### config.mk
export PLATFORM = asap7
export DESIGN_NAME = ebpc_znz_encoder
export DESIGN_NICKNAME = d
export VERILOG_FILES = /design/src/rtl/ebpc_znz_encoder.sv
export SDC_FILE = /design/constraint.sdc
export NUM_CORES = 1
export LEC_CHECK = 0
export BUFFER_PORTS_ARGS = -buffer_cell BUFx2_ASAP7_75t_R
export CAP_MARGIN = 5
export CORE_MARGIN = 1
export CORE_UTILIZATION = 58
export CORNER = WC
export DETAILED_ROUTE_END_ITERATION = 16
export GPL_TIMING_DRIVEN = 0
export PLACE_DENSITY_LB_ADDON = 0.2
export SETUP_SLACK_MARGIN = 15.0
export SYNTH_ARGS = -nofsm -noshare
export SYNTH_HDL_FRONTEND = slang
export SYNTH_SLANG_ARGS = --single-unit
### constraint.sdc
# times in ps, capacitances in fF
create_clock -name clk_i -period 780 [get_ports clk_i]
set_input_delay 78 -clock clk_i [delete_from_list [all_inputs] [get_ports clk_i]]
set_output_delay 78 -clock clk_i [all_outputs]
set_load 5 [all_outputs]
### src/rtl/ebpc_znz_encoder.sv
// EBPC encoder front end: turns a word stream into a bit-packed zero/non-zero
// run-length code (znz), a stream of non-zero values (nz) and one frame-length
// word per frame (num_words).
// Optional build macro EBPC_ZNZ_ENC_STATS_EN adds zero_words_o, the count of
// zero words per frame, valid together with num_words_o.
module ebpc_znz_encoder #(
  parameter int unsigned DATA_W        = 8,
  parameter int unsigned OUT_W         = 8,
  parameter int unsigned MAX_ZRL_W     = 4,
  parameter int unsigned LOG_MAX_WORDS = 24
) (
  input  logic                     clk_i,
  input  logic                     rst_i,
  input  logic [DATA_W-1:0]        data_i,
  input  logic                     last_i,
  input  logic                     vld_i,
  output logic                     rdy_o,
  output logic [OUT_W-1:0]         znz_o,
  output logic                     znz_last_o,
  output logic                     znz_vld_o,
  input  logic                     znz_rdy_i,
  output logic [DATA_W-1:0]        nz_o,
  output logic                     nz_vld_o,
  input  logic                     nz_rdy_i,
  output logic [LOG_MAX_WORDS-1:0] num_words_o,
  output logic                     num_words_vld_o,
  input  logic                     num_words_rdy_i
`ifdef EBPC_ZNZ_ENC_STATS_EN
  ,
  output logic [LOG_MAX_WORDS-1:0] zero_words_o
`endif
);

  localparam int unsigned SYM_W = 2 + MAX_ZRL_W;
  localparam int unsigned BUF_W = OUT_W - 1 + SYM_W;
  localparam int unsigned CNT_W = $clog2(BUF_W + 1);

  typedef enum logic {RUN, FLUSH} state_t;

  state_t                   r_state, w_state_nxt;
  logic                     r_en;
  logic                     r_last_loaded;
  logic [BUF_W-1:0]         r_buf;
  logic [CNT_W-1:0]         r_cnt;
  logic [MAX_ZRL_W-1:0]     r_run;
  logic [LOG_MAX_WORDS-1:0] r_wcnt;
  logic [OUT_W-1:0]         r_znz;
  logic                     r_znz_last, r_znz_vld;
  logic [DATA_W-1:0]        r_nz;
  logic                     r_nz_vld;
  logic [LOG_MAX_WORDS-1:0] r_nw;
  logic                     r_nw_vld;

  logic                     w_rdy, w_acc, w_zero, w_full, w_znz_free;
  logic                     w_emit, w_emit_last;
  logic [SYM_W-1:0]         w_sym;
  logic [CNT_W-1:0]         w_sym_len;
  logic [MAX_ZRL_W-1:0]     w_run_nxt, w_run_m1;
  logic [BUF_W-1:0]         w_buf_sh, w_buf_nxt;
  logic [CNT_W-1:0]         w_cnt_sh, w_cnt_nxt;

  assign w_acc      = vld_i & w_rdy;
  assign w_zero     = (data_i == '0);
  assign w_full     = (r_cnt >= CNT_W'(OUT_W));
  assign w_znz_free = !r_znz_vld | znz_rdy_i;
  assign w_run_m1   = r_run - MAX_ZRL_W'(1);

  // FSM state register
  always_ff @(posedge clk_i or posedge rst_i) begin
    if (rst_i) r_state <= RUN;
    else       r_state <= w_state_nxt;
  end

  // Next state, input ready and znz emit decisions.
  // In FLUSH a full word always goes out first; the closing word carries the
  // remaining (possibly zero) bits, so every frame ends with exactly one last word.
  always_comb begin
    w_state_nxt = r_state;
    w_rdy       = 1'b0;
    w_emit      = 1'b0;
    w_emit_last = 1'b0;
    case (r_state)
      RUN: begin
        w_rdy  = r_en & !w_full & (!r_nz_vld | nz_rdy_i);
        w_emit = w_full & w_znz_free;
        if (w_acc && last_i) w_state_nxt = FLUSH;
      end
      FLUSH: begin
        if (w_full) begin
          w_emit = w_znz_free;
        end else if (!r_last_loaded) begin
          w_emit      = w_znz_free;
          w_emit_last = w_znz_free;
        end else if (w_znz_free && (!r_nw_vld || num_words_rdy_i)) begin
          w_state_nxt = RUN;
        end
      end
      default: w_state_nxt = RUN;
    endcase
  end

  // Symbol generation for the accepted word and run-length bookkeeping
  always_comb begin
    w_sym     = '0;
    w_sym_len = '0;
    w_run_nxt = r_run;
    if (w_acc) begin
      if (w_zero) begin
        if (r_run == '1 || last_i) begin
          w_sym     = {1'b0, r_run, 1'b0};
          w_sym_len = CNT_W'(1 + MAX_ZRL_W);
          w_run_nxt = '0;
        end else begin
          w_run_nxt = r_run + MAX_ZRL_W'(1);
        end
      end else begin
        if (r_run != '0) begin
          w_sym     = {1'b0, w_run_m1, 1'b1};
          w_sym_len = CNT_W'(SYM_W);
        end else begin
          w_sym     = {1'b1, {(SYM_W-1){1'b0}}};
          w_sym_len = CNT_W'(1);
        end
        w_run_nxt = '0;
      end
    end
  end

  // Bit buffer update: drain the top word first, then append below the remaining bits
  always_comb begin
    w_buf_sh  = w_emit ? (r_buf << OUT_W) : r_buf;
    w_cnt_sh  = w_emit_last ? '0 : (w_emit ? (r_cnt - CNT_W'(OUT_W)) : r_cnt);
    w_buf_nxt = w_buf_sh | ((BUF_W'(w_sym) << (BUF_W - SYM_W)) >> w_cnt_sh);
    w_cnt_nxt = w_cnt_sh + w_sym_len;
  end

  // Datapath registers: bit buffer, run state, znz/nz output registers
  always_ff @(posedge clk_i or posedge rst_i) begin
    if (rst_i) begin
      r_en          <= 1'b0;
      r_last_loaded <= 1'b0;
      r_buf         <= '0;
      r_cnt         <= '0;
      r_run         <= '0;
      r_znz         <= '0;
      r_znz_last    <= 1'b0;
      r_znz_vld     <= 1'b0;
      r_nz          <= '0;
      r_nz_vld      <= 1'b0;
    end else begin
      r_en  <= 1'b1;
      r_buf <= w_buf_nxt;
      r_cnt <= w_cnt_nxt;
      r_run <= w_run_nxt;
      if (r_state == RUN)   r_last_loaded <= 1'b0;
      else if (w_emit_last) r_last_loaded <= 1'b1;
      if (w_emit) begin
        r_znz      <= r_buf[BUF_W-1 -: OUT_W];
        r_znz_vld  <= 1'b1;
        r_znz_last <= w_emit_last;
      end else if (znz_rdy_i) begin
        r_znz_vld  <= 1'b0;
        r_znz_last <= 1'b0;
      end
      if (w_acc && !w_zero) begin
        r_nz     <= data_i;
        r_nz_vld <= 1'b1;
      end else if (nz_rdy_i) begin
        r_nz_vld <= 1'b0;
      end
    end
  end

  // Frame word counter and num_words output register
  always_ff @(posedge clk_i or posedge rst_i) begin
    if (rst_i) begin
      r_wcnt   <= '0;
      r_nw     <= '0;
      r_nw_vld <= 1'b0;
    end else if (w_acc && last_i) begin
      r_nw     <= r_wcnt + LOG_MAX_WORDS'(1);
      r_nw_vld <= 1'b1;
      r_wcnt   <= '0;
    end else begin
      if (w_acc)           r_wcnt   <= r_wcnt + LOG_MAX_WORDS'(1);
      if (num_words_rdy_i) r_nw_vld <= 1'b0;
    end
  end

`ifdef EBPC_ZNZ_ENC_STATS_EN
  logic [LOG_MAX_WORDS-1:0] r_zcnt;
  logic [LOG_MAX_WORDS-1:0] r_zw;

  // Zero-word counter, published alongside num_words_o
  always_ff @(posedge clk_i or posedge rst_i) begin
    if (rst_i) begin
      r_zcnt <= '0;
      r_zw   <= '0;
    end else if (w_acc) begin
      if (last_i) begin
        r_zw   <= r_zcnt + LOG_MAX_WORDS'(w_zero);
        r_zcnt <= '0;
      end else begin
        r_zcnt <= r_zcnt + LOG_MAX_WORDS'(w_zero);
      end
    end
  end

  assign zero_words_o = r_zw;
`endif

  assign rdy_o           = w_rdy;
  assign znz_o           = r_znz;
  assign znz_last_o      = r_znz_last;
  assign znz_vld_o       = r_znz_vld;
  assign nz_o            = r_nz;
  assign nz_vld_o        = r_nz_vld;
  assign num_words_o     = r_nw;
  assign num_words_vld_o = r_nw_vld;

endmodule

### asap7_excerpts/config.mk
# From asap7/config.mk (excerpt)
# A value set with ?= is a default, which the design's own settings replace.
export DONT_USE_CELLS          = *x1p*_ASAP7* *xp*_ASAP7*
export DONT_USE_CELLS          += SDF* ICG*
export IO_PLACER_H             ?= M4
export IO_PLACER_V             ?= M5
export MIN_ROUTING_LAYER       ?= M2
export MIN_CLK_ROUTING_LAYER   ?= M4
export MAX_ROUTING_LAYER       ?= M7
### asap7_excerpts/tech.lef
# From asap7/lef/asap7_tech_1x_201209.lef (excerpt)
LAYER M1
  TYPE ROUTING ;
  DIRECTION VERTICAL ;
  PITCH 0.036 ;
  WIDTH 0.018 ;
END M1
LAYER M2
  TYPE ROUTING ;
  DIRECTION HORIZONTAL ;
  WIDTH 0.018 ;
  PITCH 0.045 0.036 ;
END M2
LAYER M3
  TYPE ROUTING ;
  DIRECTION VERTICAL ;
  PITCH 0.036 ;
  WIDTH 0.018 ;
END M3
LAYER M4
  TYPE ROUTING ;
  DIRECTION HORIZONTAL ;
  PITCH 0.048 ;
  WIDTH 0.024 ;
END M4
LAYER M5
  TYPE ROUTING ;
  DIRECTION VERTICAL ;
  PITCH 0.048 ;
  WIDTH 0.024 ;
END M5
LAYER M6
  TYPE ROUTING ;
  DIRECTION HORIZONTAL ;
  PITCH 0.064 ;
  WIDTH 0.032 ;
END M6
LAYER M7
  TYPE ROUTING ;
  DIRECTION VERTICAL ;
  PITCH 0.064 ;
  WIDTH 0.032 ;
  TYPE ROUTING ;
  DIRECTION VERTICAL ;
END M7
# From asap7/lef/asap7sc7p5t_28_R_1x_220121a.lef (excerpt)
SITE asap7sc7p5t
  CLASS CORE ;
  SIZE 0.054 BY 0.270 ;
END asap7sc7p5t
### asap7_excerpts/setRC.tcl
# From asap7/setRC.tcl (excerpt)
# Resistance in kohm and capacitance in fF, per um of wire. Final timing uses extracted values instead.
set_layer_rc -layer M2 -resistance 4.62311E-02 -capacitance 1.84542E-01
set_layer_rc -layer M3 -resistance 3.63251E-02 -capacitance 1.53955E-01
set_layer_rc -layer M4 -resistance 2.03083E-02 -capacitance 1.89434E-01
set_layer_rc -layer M5 -resistance 1.93005E-02 -capacitance 1.71593E-01
set_layer_rc -layer M6 -resistance 1.18619E-02 -capacitance 1.76146E-01
set_layer_rc -layer M7 -resistance 1.25311E-02 -capacitance 1.47030E-01
set_wire_rc -signal -resistance 3.23151E-02 -capacitance 1.73323E-01
set_wire_rc -clock -resistance 5.13971E-02 -capacitance 1.44549E-01
### asap7_excerpts/cells.lib
/* Excerpt of the cell library that the flow read, with its values unchanged. Cells: for some kinds
   of gate, the type with the most total area after synthesis (run 1). It also covers part of the
   worst setup path after layout (run 1). Delay tables are given for some arcs of that path, cut to
   the rows and columns near its slews and loads. Where several tables fit an arc's edges, the
   slowest sets its delay; tables that set no delay on this path are left out. The other tables are
   samples, cut to their first index points. Units and nominal conditions, the same in each file,
   are given once. Everything else is left out. */
/* asap7/lib/NLDM/asap7sc7p5t_AO_RVT_SS_nldm_211120.lib.gz */
library (asap7sc7p5t_AO_RVT_SS_nldm_211120) {
  delay_model : table_lookup;
  capacitive_load_unit (1,ff);
  leakage_power_unit : "1pW";
  time_unit : "1ps";
  voltage_unit : "1V";
  nom_temperature : 100;
  nom_voltage : 0.63;
  operating_conditions (PVT_0P63V_100C) {
    process : 1;
    temperature : 100;
    voltage : 0.63;
  }
  lu_table_template (delay_template_7x7_x1) {
    variable_1 : input_net_transition;
    variable_2 : total_output_net_capacitance;
  }
  cell (AO21x1_ASAP7_75t_R) {
    area : 0.08748;
    leakage_power () {
      value : 1595.57;
    }
    pin (Y) {
      direction : output;
      function : "(A1 * A2) + (B)";
      timing () {
        related_pin : "A2";
        timing_sense : positive_unate;
        timing_type : combinational;
        cell_rise (delay_template_7x7_x1) {
          index_1 ("10, 20, 40");
          index_2 ("0.72, 1.44");
          values ( \
            "25.9485, 31.1672", \
            "29.2245, 34.4322", \
            "34.8006, 40.0565" \
          );
        }
      }
    }
    pin (A1) {
      direction : input;
      capacitance : 0.514506;
    }
    pin (A2) {
      direction : input;
      capacitance : 0.528252;
    }
    pin (B) {
      direction : input;
      capacitance : 0.529141;
    }
  }
}
/* asap7/lib/NLDM/asap7sc7p5t_INVBUF_RVT_SS_nldm_220122.lib.gz */
library (asap7sc7p5t_INVBUF_RVT_SS_nldm_211120) {
  lu_table_template (delay_template_7x7_x1) {
    variable_1 : input_net_transition;
    variable_2 : total_output_net_capacitance;
  }
  cell (BUFx6f_ASAP7_75t_R) {
    area : 0.1458;
    pin (Y) {
      direction : output;
      function : "A";
      timing () {
        related_pin : "A";
        timing_sense : positive_unate;
        timing_type : combinational;
        cell_fall (delay_template_7x7_x1) {
          index_1 ("10, 20, 40");
          index_2 ("5.76, 11.52");
          values ( \
            "28.6431, 34.2268", \
            "32.1925, 37.8381", \
            "39.0962, 44.7122" \
          );
        }
      }
    }
    pin (A) {
      direction : input;
      capacitance : 1.11924;
    }
  }
  cell (INVx1_ASAP7_75t_R) {
    area : 0.04374;
    leakage_power () {
      value : 707.158;
    }
    pin (Y) {
      direction : output;
      function : "!A";
    }
    pin (A) {
      direction : input;
      capacitance : 0.578766;
    }
  }
}
/* asap7/lib/NLDM/asap7sc7p5t_OA_RVT_SS_nldm_211120.lib.gz */
library (asap7sc7p5t_OA_RVT_SS_nldm_211120) {
  cell (OA21x2_ASAP7_75t_R) {
    area : 0.10206;
    leakage_power () {
      value : 2495.68;
    }
    pin (Y) {
      direction : output;
      function : "(A1 * B) + (A2 * B)";
    }
    pin (A1) {
      direction : input;
      capacitance : 0.513005;
    }
    pin (A2) {
      direction : input;
      capacitance : 0.542924;
    }
    pin (B) {
      direction : input;
      capacitance : 0.531608;
    }
  }
}
/* asap7/lib/NLDM/asap7sc7p5t_SEQ_RVT_SS_nldm_220123.lib */
library (asap7sc7p5t_SEQ_RVT_SS_nldm_220123) {
  lu_table_template (delay_template_7x7) {
    variable_1 : input_net_transition;
    variable_2 : total_output_net_capacitance;
  }
  power_lut_template (passive_power_template_7x1) {
    variable_1 : input_transition_time;
  }
  cell (DFFASRHQNx1_ASAP7_75t_R) {
    area : 0.37908;
    leakage_power () {
      value : 4004.39;
    }
    pin (QN) {
      direction : output;
      function : "IQN";
      timing () {
        related_pin : "CLK";
        timing_sense : non_unate;
        timing_type : rising_edge;
        cell_fall (delay_template_7x7) {
          index_1 ("20, 40, 80");
          index_2 ("2.88, 5.76, 11.52");
          values ( \
            "109.433, 129.978, 162.66", \
            "116.347, 136.878, 169.595", \
            "127.4, 147.952, 180.674" \
          );
        }
      }
    }
    pin (CLK) {
      direction : input;
      capacitance : 0.433982;
      internal_power () {
        when : "(!D * !RESETN * !SETN * !QN)";
        rise_power (passive_power_template_7x1) {
          index_1 ("5, 10, 20");
          values ( \
            "0.212268, 0.210696, 0.208206" \
          );
        }
      }
    }
    pin (D) {
      direction : input;
      capacitance : 0.527811;
    }
    pin (RESETN) {
      direction : input;
      capacitance : 0.704025;
    }
    pin (SETN) {
      direction : input;
      capacitance : 1.02641;
    }
    ff (IQN,IQNN) {
      clear : "!SETN";
      clocked_on : "CLK";
      next_state : "!D";
      preset : "!RESETN";
    }
  }
}
/* asap7/lib/NLDM/asap7sc7p5t_SIMPLE_RVT_SS_nldm_211120.lib.gz */
library (asap7sc7p5t_SIMPLE_RVT_SS_nldm_211120) {
  lu_table_template (delay_template_7x7_x1) {
    variable_1 : input_net_transition;
    variable_2 : total_output_net_capacitance;
  }
  cell (OR2x2_ASAP7_75t_R) {
    area : 0.08748;
    pin (Y) {
      direction : output;
      function : "(A) + (B)";
      timing () {
        related_pin : "B";
        timing_sense : positive_unate;
        timing_type : combinational;
        cell_fall (delay_template_7x7_x1) {
          index_1 ("40, 80");
          index_2 ("2.88, 5.76, 11.52");
          values ( \
            "50.2291, 58.7949, 73.7992", \
            "60.3567, 69.2034, 84.3822" \
          );
        }
      }
    }
    pin (A) {
      direction : input;
      capacitance : 0.473034;
    }
    pin (B) {
      direction : input;
      capacitance : 0.486821;
    }
  }
  cell (OR5x1_ASAP7_75t_R) {
    area : 0.11664;
    pin (Y) {
      direction : output;
      function : "(A) + (B) + (C) + (D) + (E)";
      timing () {
        related_pin : "D";
        timing_sense : positive_unate;
        timing_type : combinational;
        cell_fall (delay_template_7x7_x1) {
          index_1 ("10, 20, 40");
          index_2 ("0.72, 1.44, 2.88");
          values ( \
            "70.6704, 77.7571, 88.9359", \
            "72.6214, 79.7066, 90.896", \
            "75.9131, 82.9926, 94.1743" \
          );
        }
      }
    }
    pin (A) {
      direction : input;
      capacitance : 0.483058;
    }
    pin (B) {
      direction : input;
      capacitance : 0.434739;
    }
    pin (C) {
      direction : input;
      capacitance : 0.433194;
    }
    pin (D) {
      direction : input;
      capacitance : 0.434474;
    }
    pin (E) {
      direction : input;
      capacitance : 0.47167;
    }
  }
  cell (XOR2x2_ASAP7_75t_R) {
    area : 0.16038;
    pin (Y) {
      direction : output;
      function : "(A * !B) + (!A * B)";
      timing () {
        related_pin : "B";
        timing_sense : negative_unate;
        timing_type : combinational;
        when : "A";
        cell_rise (delay_template_7x7_x1) {
          index_1 ("20, 40");
          index_2 ("1.44, 2.88");
          values ( \
            "53.2917, 59.2748", \
            "59.9333, 65.8999" \
          );
        }
      }
    }
    pin (A) {
      direction : input;
      capacitance : 0.847255;
    }
    pin (B) {
      direction : input;
      capacitance : 0.901156;
    }
  }
}
; Word level (Yosys, flattened, before mapping)
; Cells that the tools add are included.
[op_classes]
add_sub_neg = 5
mul = 0
div = 0
n_lt_le_gt_ge = 1
eq_ne = 2
shifts = 1
muxes = 35
bitwise = 8
reduce_logical = 16
[ops]
columns = cell, count
row1 = $mux 24, 2
row2 = $add 24x1->24 const B, 1
row3 = $mux 4, 6
row4 = $mux 1, 18
row5 = $mux 6, 3
row6 = $mux 13, 1
row7 = $or 13x13->13, 1
row8 = $shr 13x4->13, 1
row9 = $logic_not 8->1, 1
row10 = $reduce_bool 2->1, 4
row11 = $mux 3, 2
row12 = $logic_not 1->1, 5
row13 = $mux 5, 1
row14 = $add 4x1->4 const B, 1
row15 = $add 4x4->4, 1
row16 = $and 1x1->1, 4
row17 = $eq 4x4->1 const B, 1
row18 = $ge 4x4->1 const B, 1
row19 = $pmux 1 s2, 2
row20 = $reduce_bool 4->1, 1
row21 = $sub 4x1->4 const B, 1
row22 = $sub 4x4->4 const B, 1
row23 = $logic_and 1x1->1, 3
row24 = $logic_or 1x1->1, 2
row25 = 3 further kinds, 4
[totals]
regBits = 92
latchBits = 0
ram_bits = 0
mem_bits_ro = 0
input_bits = 15
out_inout_bits = 45
elab_cells = 82
memories = 0

; Depth between registers and ports, before layout
; Gate-level depths: netlist (run 1).
[logic_depth]
ltp_word = 9
mapped_depth = 10
depth_no_buf = 7

; Worst setup path before layout (run 1)
; OpenSTA, ideal clock, no wires.
[synth_path]
kind = reg2reg
start = register r_wcnt[1]
end = register r_nw[18] (netlist: num_words_o[18])
setup_time_ps = 34.8
arrival_time_ps = 563.7
required_ps = 745.2
path_slack_ps = 181.5
path_stages_with_launch = 9
n_path_buf = 2
period_less_slack_ps = 598.5
path_cell_list = DFFASRHQNx1 OR5x1 BUFx6f OR5x1 BUFx6f OR5x2 OR2x2 XOR2x2 AO21x1
[synth_between]
elab_chain_cells = 1
[synth_rtl]
columns = item, line_no
row1 = "start, declared", 46  ; logic [LOG_MAX_WORDS-1:0] r_wcnt;
row2 = "start signal, assigned", 185  ; if (w_acc) r_wcnt <= r_wcnt + LOG_MAX_WORDS'(1);
row3 = $add 24x1->24, 181  ; r_nw <= r_wcnt + LOG_MAX_WORDS'(1);
row4 = "end signal, assigned", 181
row5 = "end, declared", 51  ; logic [LOG_MAX_WORDS-1:0] r_nw;
; Every way passes these cells.
; A chain may end at the register's enable or synchronous reset.

; Final worst setup path (run 1)
; Same ends and word-level chain as after synthesis.

; Use of the excerpt's cells after synthesis (run 1)
[synth_cells_by_type]
columns = cell_type, count, area_um2
row1 = DFFASRHQNx1, 92, 34.875
row2 = AO21x1, 64, 5.599
row3 = OA21x2, 42, 4.287
row4 = INVx1, 72, 3.149
row5 = OR2x2, 15, 1.312
row6 = BUFx6f, 4, 0.583
row7 = OR5x1, 5, 0.583
row8 = XOR2x2, 2, 0.321
row9 = types not in the excerpt (30), 231, 23.765
row10 = total, 527, 74.475

; Cell delays on the worst setup path of the routed design (run 1)
; Loads are pin plus wire capacitance. Wire resistance can move a delay away from a plain table lookup.
[layout_path_start]
kind = reg2reg
launch_clock_arrival_ps = 95.0
[layout_path_arcs]
columns = cell_type, arc, edge_in_out, wire_delay_in_ps, in_slew_ps, output_load_fF, cell_delay_ps, t_out_ps
row1 = DFFASRHQNx1, CLK -> QN, rise -> fall, 0.0, 40.3, 4.59, 128.3, 223.2
row2 = OR5x1, B -> Y, fall -> fall, 0.4, 80.0, 1.27, 83.1, 306.7
row3 = BUFx6f, A -> Y, fall -> fall, 0.1, 32.6, 5.85, 36.4, 343.2
row4 = OR5x1, D -> Y, fall -> fall, 0.5, 17.9, 1.47, 79.4, 423.2
row5 = BUFx6f, A -> Y, fall -> fall, 0.2, 35.2, 7.30, 38.6, 461.9
row6 = OR5x2, E -> Y, fall -> fall, 1.0, 20.8, 3.49, 100.6, 563.5
row7 = OR2x2, B -> Y, fall -> fall, 0.3, 44.8, 3.47, 53.1, 616.9
row8 = XOR2x2, B -> Y, fall -> rise, 0.2, 29.3, 0.64, 53.0, 670.1
row9 = AO21x1, A2 -> Y, rise -> rise, 0.1, 15.2, 0.67, 27.3, 697.4
[layout_capture]
arrival_time_ps = 697.5
required_ps = 847.3
path_slack_ps = 149.8

==> results.sh, run 1 <==
export IMPL_rsz0062_at_grt="no"
export IMPL_die_area_um2=177.7
export IMPL_syn_inst=527
export IMPL_fin_nets=707
export IMPL_p_sw_w=0.0001872
export IMPL_max_slew_margin=0.6301
export IMPL_crit_required_ps=847
export IMPL_p_int_w=0.0002877
export IMPL_firstDrtPassIters=3
export IMPL_status="complete, no violations"
export IMPL_path_clk_slew_ps=40
export IMPL_drc_errors=0
export IMPL_hpwl_mm=1.031
export IMPL_slowest_delay_ps=128
export IMPL_num_vias=5394
export IMPL_postSynthAreaPerCell_um2=0.1413
export IMPL_n_antenna_cell=0
export IMPL_htree_levels=3
export IMPL_skew_ps=6.848
export IMPL_synthAdderAreaFrac=0.004503
export IMPL_clockBufferDepth=2
export IMPL_utilization=0.7039
export IMPL_cp_buffers_inverters=2
export IMPL_cp_start_kind="flop"
export IMPL_synth_xor_area_frac=0.01527
export IMPL_p_seq_frac=0.377
export IMPL_routedWlPerCell_um=1.808
export IMPL_ys_ff_latch=92
export IMPL_drive_gt1_frac=0.3118
export IMPL_grt_pass1_vias=5091
export IMPL_switching_share=0.3935
export IMPL_cp_slowest_cell="DFFASRHQNx1"
export IMPL_start_util=0.5961
export IMPL_arrival_ps=698
export IMPL_p_leak_nw=894.4
export IMPL_grt_pass1_wl_mm=2.367
export IMPL_totalWireLength_mm=1.407
export IMPL_cap_violations=0
export IMPL_critPathMaxFanout=10
export IMPL_clkSinkCount=92
export IMPL_finalCritPeriodShare=0.8079
export IMPL_slew_violations=0
export IMPL_synth_top_cell_by_area="DFFASRHQNx1"
export IMPL_vdd_drop_max_uv=4639
export IMPL_synthSimpleGateAreaFrac=0.1717
export IMPL_ys_warn_count=1
export IMPL_die_h_um=13.33
export IMPL_clock_latency_ps=96
export IMPL_hold_violations=0
export IMPL_die_x_um=13.33
export IMPL_powerDensity_nw_per_um2=5410
export IMPL_gp_congestion=0.5368
export IMPL_worstSetupPathType="reg -> reg"
export IMPL_synth_comb_area_leader="compound AO/OA/AOI/OAI gates"
export IMPL_ant_nets=0
export IMPL_synth_compound_area_frac=0.2547
export IMPL_cp_end_kind="flop"
export IMPL_synth_most_common_cell="DFFASRHQNx1"
export IMPL_fill_cells=647
export IMPL_min_period_ps=630.2
export IMPL_ys_seq_area_frac=0.4683
export IMPL_route_m3_wl_um=736
export IMPL_syn_cell_area_um2=74.48
export IMPL_m2_length_um=503
export IMPL_coreArea_um2=124.9
export IMPL_path_cells="OR5x1, BUFx6f, OR5x1, BUFx6f, OR5x2, OR2x2, XOR2x2, AO21x1"
export IMPL_setup_viol=0
export IMPL_cts_root_buffer_cell="BUFx4"
export IMPL_stdcell_count=778
export IMPL_via_per_inst=6.933
export IMPL_first_iter_violations=113
export IMPL_post_cts_setup_buffer_count=0
export IMPL_synth_cell_types=38
export IMPL_worst_pin_slew_ps=118.4
export IMPL_grt_max_degree=42
export IMPL_setup_tns_ps=0
export IMPL_areaGrowthSynthToFinish_pct=18.09
export IMPL_netlist_top_cells_area="DFFASRHQNx1 (47%), AO21x1 (7.5%), OA21x2 (5.8%), OAI21x1 (4.5%), INVx1 (4.2%)"
export IMPL_synth_ff_type="DFFASRHQNx1"
export IMPL_cts_tree="built"
export IMPL_min_path_type="in -> reg"
export IMPL_overflow=0
export IMPL_ioPinCount=60
export IMPL_synthArstFlopShare=1.000
export IMPL_synth_top_area_share=0.4683
export IMPL_route_m4_wl_um=114
export IMPL_cts_resized=0
export IMPL_numPortBuffers=58
export IMPL_pwr_share_clk=0.154
export IMPL_max_freq_mhz=1587
export IMPL_core_rowCount=41
export IMPL_cts_hold_buf=1
export IMPL_numCtsBuffers=9
export IMPL_dpl_cell_count=761
export IMPL_comb_power_share=0.468
export IMPL_track_usage=0.1004
export IMPL_ys_top_cells_by_count="DFFASRHQNx1 (92), INVx1 (72), AO21x1 (64)"
export IMPL_crit_family="simple AND/OR/NAND/NOR gates"
[kinds of logic after synthesis]
logic type / after synthesis
flip-flops: 92
AND/OR/NAND/NOR: 141
AO/OA/AOI/OAI: 173
XOR/XNOR: 7
adder cells (fa/ha/maj): 2
other: 1
buffers and inverters: 111
[power by group through the flow]
stage | clock (W) | combinational (W) | sequential (W)
2_1_floorplan | 0 | 0.000182 | 0.000179
3_3_place_gp | 0 | 0.000220 | 0.000182
3_5_place_dp | 0 | 0.000222 | 0.000182
4_1_cts | 0.0000741 | 0.000224 | 0.000180
5_1_grt | 0.0000772 | 0.000234 | 0.000183
6_report | 0.0000733 | 0.000223 | 0.000180
[worst reg2reg max path, stage by stage (launching register included)]
cell         delay (ps)
DFFASRHQNx1         128
OR5x1                83
BUFx6f               36
OR5x1                80
BUFx6f               39
OR5x2               102
OR2x2                53
XOR2x2               53
AO21x1               27
[registers in the layout, summed over array words and instances (netlist names)]
| name | flops |
|---|---|
| znz_last_o | 1 |
| r_run | 4 |
| num_words_o | 24 |
| nz_vld_o | 1 |
| r_wcnt | 24 |
| r_last_loaded | 1 |
| num_words_vld_o | 1 |
| r_buf | 13 |
| r_en | 1 |
| nz_o | 8 |
| znz_o | 8 |
| r_state | 1 |
| r_cnt | 4 |
| znz_vld_o | 1 |
[layout make-up]
cell class | count | area [um2] | share of cell area
inverters | 72 | 3.193 | 0.03631
clock inverters | 1 | 0.08748 | 0.0009947
clock buffers | 15 | 1.983 | 0.02255
multi-input cells | 323 | 33.23 | 0.3778
plain buffers | 39 | 3.178 | 0.03614
tie cells | 93 | 4.068 | 0.04625
flip-flops and latches | 92 | 34.88 | 0.3966
well taps | 82 | 2.391 | 0.02719
repair buffers | 61 | 4.943 | 0.05620
[cells in the final DEF, fill, tap and decap left out, drive strengths merged, types with 8 or more instances in the layout]
| cell | n |
|---|---|
| OAI21 | 29 |
| INV | 73 |
| OR2 | 15 |
| AO21 | 64 |
| OR3 | 11 |
| BUF | 115 |
| OA21 | 42 |
| NAND2 | 31 |
| TIEHI | 93 |
| NOR2 | 17 |
| AND3 | 29 |
| AO32 | 8 |
| AND2 | 18 |
| DFFASRHQN | 92 |
[per-layer routing]
layer	global-route usage	share of wire	up-vias
M7	0	0	-
M1	-	-	2018
M6	0	0	0
M4	0.01902	0.081	59
M5	0.03502	0.037	0
M2	0.2238	0.36	3004
M3	0.2145	0.52	313
[worst paths after layout]
kind / start / to / depth (start not counted) / slack (ps)
max: r_wcnt[1] / num_words_o[18] / 8 / 150
max reg2reg: r_wcnt[1] / num_words_o[18] / 8 / 150
max in group asynchronous: rst_i / nz_o[1] / 5 / 618
min in group asynchronous: rst_i / r_wcnt[4] / 3 / 19
min: data_i[4] / nz_o[4] / 2 / 13
min reg2reg: num_words_o[10] / num_words_o[10] / 1 / 82
[through the flow]
step / hold WS [ps] / setup WS, ps / cell area [um2] / power, W
3_5_place_dp: 82.24 / 161.5 / 85.80 / 0.0004049
3_3_place_gp: 82.39 / 132.8 / 85.12 / 0.0004020
2_1_floorplan: 79.04 / 181.5 / 78.50 / 0.0003611
6_report: 13.14 / 149.8 / 87.95 / 0.0004758
5_1_grt: 6.719 / 139.8 / 87.95 / 0.0004938
4_1_cts: 11.35 / 153.6 / 87.95 / 0.0004775
No activity file was read; power rests on OpenSTA's default activity.
==> inputs of run 2 (changes only) <==
--- a/config.mk
+++ b/config.mk
@@ -8,7 +8,7 @@
 export BUFFER_PORTS_ARGS = -buffer_cell BUFx2_ASAP7_75t_R
 export CAP_MARGIN = 5
 export CORE_MARGIN = 1
-export CORE_UTILIZATION = 58
+export CORE_UTILIZATION = 54
 export CORNER = WC
 export DETAILED_ROUTE_END_ITERATION = 16
 export GPL_TIMING_DRIVEN = 0
==> constraint.sdc (replaced) <==
# times in ps, capacitances in fF
create_clock -name clk_i -period 550 [get_ports clk_i]
set_input_delay 55 -clock clk_i [delete_from_list [all_inputs] [get_ports clk_i]]
set_output_delay 55 -clock clk_i [all_outputs]
set_load 5 [all_outputs]
==> run 2 against run 1 <==
Against the previous run:
- the run now ends with negative setup slack unresolved
- hold slack better by 2.4 ps
- critical path depth stayed put
- first-iteration DRC count grew 15%
- global-route usage is 0.16 points lower
- final cell count grew 4.9%
- die area up 6.3%
- sequential cell count is the same
- critical path type unchanged
==> results.sh, run 2 (synthesis results as in run 1) <==
export IMPL_status="finished, violations left"
export IMPL_violations="negative setup slack"
export IMPL_dpl_cell_count=765
export IMPL_track_usage=0.09881
export IMPL_max_freq_mhz=1741
export IMPL_vdd_drop_max_uv=3272
export IMPL_stdcell_count=816
export IMPL_cts_root_buffer_cell="BUFx4"
export IMPL_finalCritPeriodShare=1.044
export IMPL_worstSetupPathType="reg -> reg"
export IMPL_grt_pass1_vias=5314
export IMPL_route_m4_wl_um=130
export IMPL_cp_end_kind="flop"
export IMPL_crit_required_ps=618
export IMPL_areaGrowthSynthToFinish_pct=22.02
export IMPL_arrival_ps=642
export IMPL_p_int_w=0.0004055
export IMPL_p_leak_nw=946.0
export IMPL_drive_gt1_frac=0.3534
export IMPL_worst_pin_slew_ps=115.4
export IMPL_path_cells="OR5x1, OR5x1, BUFx6f, OR5x1, BUFx6f, OR3x1, XNOR2x1, AO22x2"
export IMPL_max_slew_margin=0.6395
export IMPL_cp_slowest_cell="DFFASRHQNx1"
export IMPL_cap_violations=0
export IMPL_rsz0062_at_grt="yes"
export IMPL_slowest_delay_ps=120
export IMPL_min_path_type="in -> reg"
export IMPL_path_clk_slew_ps=39
export IMPL_comb_power_share=0.502
export IMPL_layout_common_cells="BUFx2 (123), TIEHIx1 (93), DFFASRHQNx1 (92)"
export IMPL_die_h_um=13.74
export IMPL_skew_ps=6.914
export IMPL_setup_ws_ps=-24.23
export IMPL_start_util=0.5500
export IMPL_utilization=0.6711
export IMPL_top_layer_used="M5"
export IMPL_firstDrtPassIters=3
export IMPL_clockBufferDepth=2
export IMPL_clkSinkCount=92
export IMPL_min_delay_start="data_i[1]"
export IMPL_startpoint="r_wcnt[11]"
export IMPL_setup_viol=8
export IMPL_first_iter_violations=130
export IMPL_route_m3_wl_um=817
export IMPL_ant_nets=0
export IMPL_grt_pass1_wl_mm=2.456
export IMPL_p_sw_w=0.0002716
export IMPL_powerDensity_nw_per_um2=7461
export IMPL_switching_share=0.4005
export IMPL_totalWireLength_mm=1.508
export IMPL_regToRegStartpoint="r_wcnt[11]"
export IMPL_overflow=0
export IMPL_routedWlPerCell_um=1.848
export IMPL_hold_violations=0
export IMPL_die_x_um=13.74
export IMPL_slew_violations=0
export IMPL_num_vias=5635
export IMPL_final_common_cell="BUFx2"
export IMPL_n_antenna_cell=0
export IMPL_grt_max_degree=40
export IMPL_core_rowCount=43
export IMPL_ioPinCount=60
export IMPL_numCtsBuffers=9
export IMPL_htree_levels=3
export IMPL_crit_path_frequent_cell="OR5x1"
export IMPL_cp_start_kind="flop"
export IMPL_critPathMaxFanout=6
export IMPL_gp_congestion=0.5223
export IMPL_p_seq_frac=0.366
export IMPL_coreArea_um2=135.4
export IMPL_numPortBuffers=58
export IMPL_m2_length_um=512
export IMPL_via_per_inst=6.906
export IMPL_pwr_share_clk=0.132
export IMPL_cts_tree="built"
export IMPL_fin_nets=743
export IMPL_clock_latency_ps=95
export IMPL_min_period_ps=574.2
export IMPL_die_area_um2=188.9
export IMPL_hpwl_mm=1.066
export IMPL_drc_errors=0
==> run 2: cell type report <==
type | count | area (um2)
tap | 86 | 2.508
multi-input combinational | 323 | 33.61
buffer | 37 | 2.960
sequential | 92 | 34.88
clock buffer | 13 | 1.545
timing repair buffer | 99 | 8.004
clock inverter | 1 | 0.07290
fill | 748 | 44.54
inverter | 72 | 3.237
tie | 93 | 4.068
==> run 2: repair_timing <==
item / in CTS / in global routing
gates resized for setup: 9 / 5
hold buffers: 11 / 1
hold endpoints to repair: 38 / 4
setup buffers: 18 / 10
pin swaps: 11 / 11
endpoints found under the setup margin: 22 / 32
==> run 2: worst paths after layout <==
| check | end | slack [ps] | cells after the start |
|---|---|---|---|
| worst max-delay path | r_wcnt[23] | -24 | 8 |
| worst max register to register | r_wcnt[23] | -24 | 8 |
| worst min-delay path | nz_o[1] | 16 | 3 |
| min in group asynchronous | nz_o[2] | 28 | 4 |
| max in group asynchronous | num_words_o[6] | 361 | 6 |
| worst min register to register | num_words_o[5] | 83 | 1 |
==> run 2: power by group through the flow <==
stage	Clock, W	Sequential, W	Combinational, W
2_1_floorplan	0	0.000254	0.000258
3_3_place_gp	0	0.000259	0.000311
3_5_place_dp	0	0.000259	0.000316
4_1_cts	0.0000899	0.000252	0.000328
5_1_grt	0.0000949	0.000252	0.000355
6_report	0.0000892	0.000248	0.000340
==> run 2: layer usage <==
layer / GRT usage / up-vias
M7: 0 / -
M4: 0.02123 / 58
M6: 0 / 0
M3: 0.2156 / 343
M1: - / 2088
M2: 0.2109 / 3146
M5: 0.03324 / 0
==> run 2: metrics by stage <==
stage | setup TNS [ps] | setup slack, ps | hold WS, ps | power [W] | cell area [um2]
3_3_place_gp | -7089 | -77.31 | 82.39 | 0.0005695 | 85.23
6_report | -121.7 | -24.23 | 15.51 | 0.0006780 | 90.88
2_1_floorplan | -226.2 | -42.09 | 69.85 | 0.0005118 | 78.50
5_1_grt | -238.9 | -34.76 | 8.160 | 0.0007019 | 90.88
4_1_cts | -287.6 | -44.19 | 0.7542 | 0.0006702 | 90.08
3_5_place_dp | -421.5 | -62.02 | 83.24 | 0.0005749 | 85.92
==> run 2: worst max-delay path: cells and delay by family (launching register included) <==
| family | cells | cell delay [ps] |
|---|---|---|
| flops | 1 | 120 |
| simple gates | 4 | 295 |
| compound gates | 1 | 35 |
| buf+inv | 2 | 69 |
| xor+xnor | 1 | 27 |
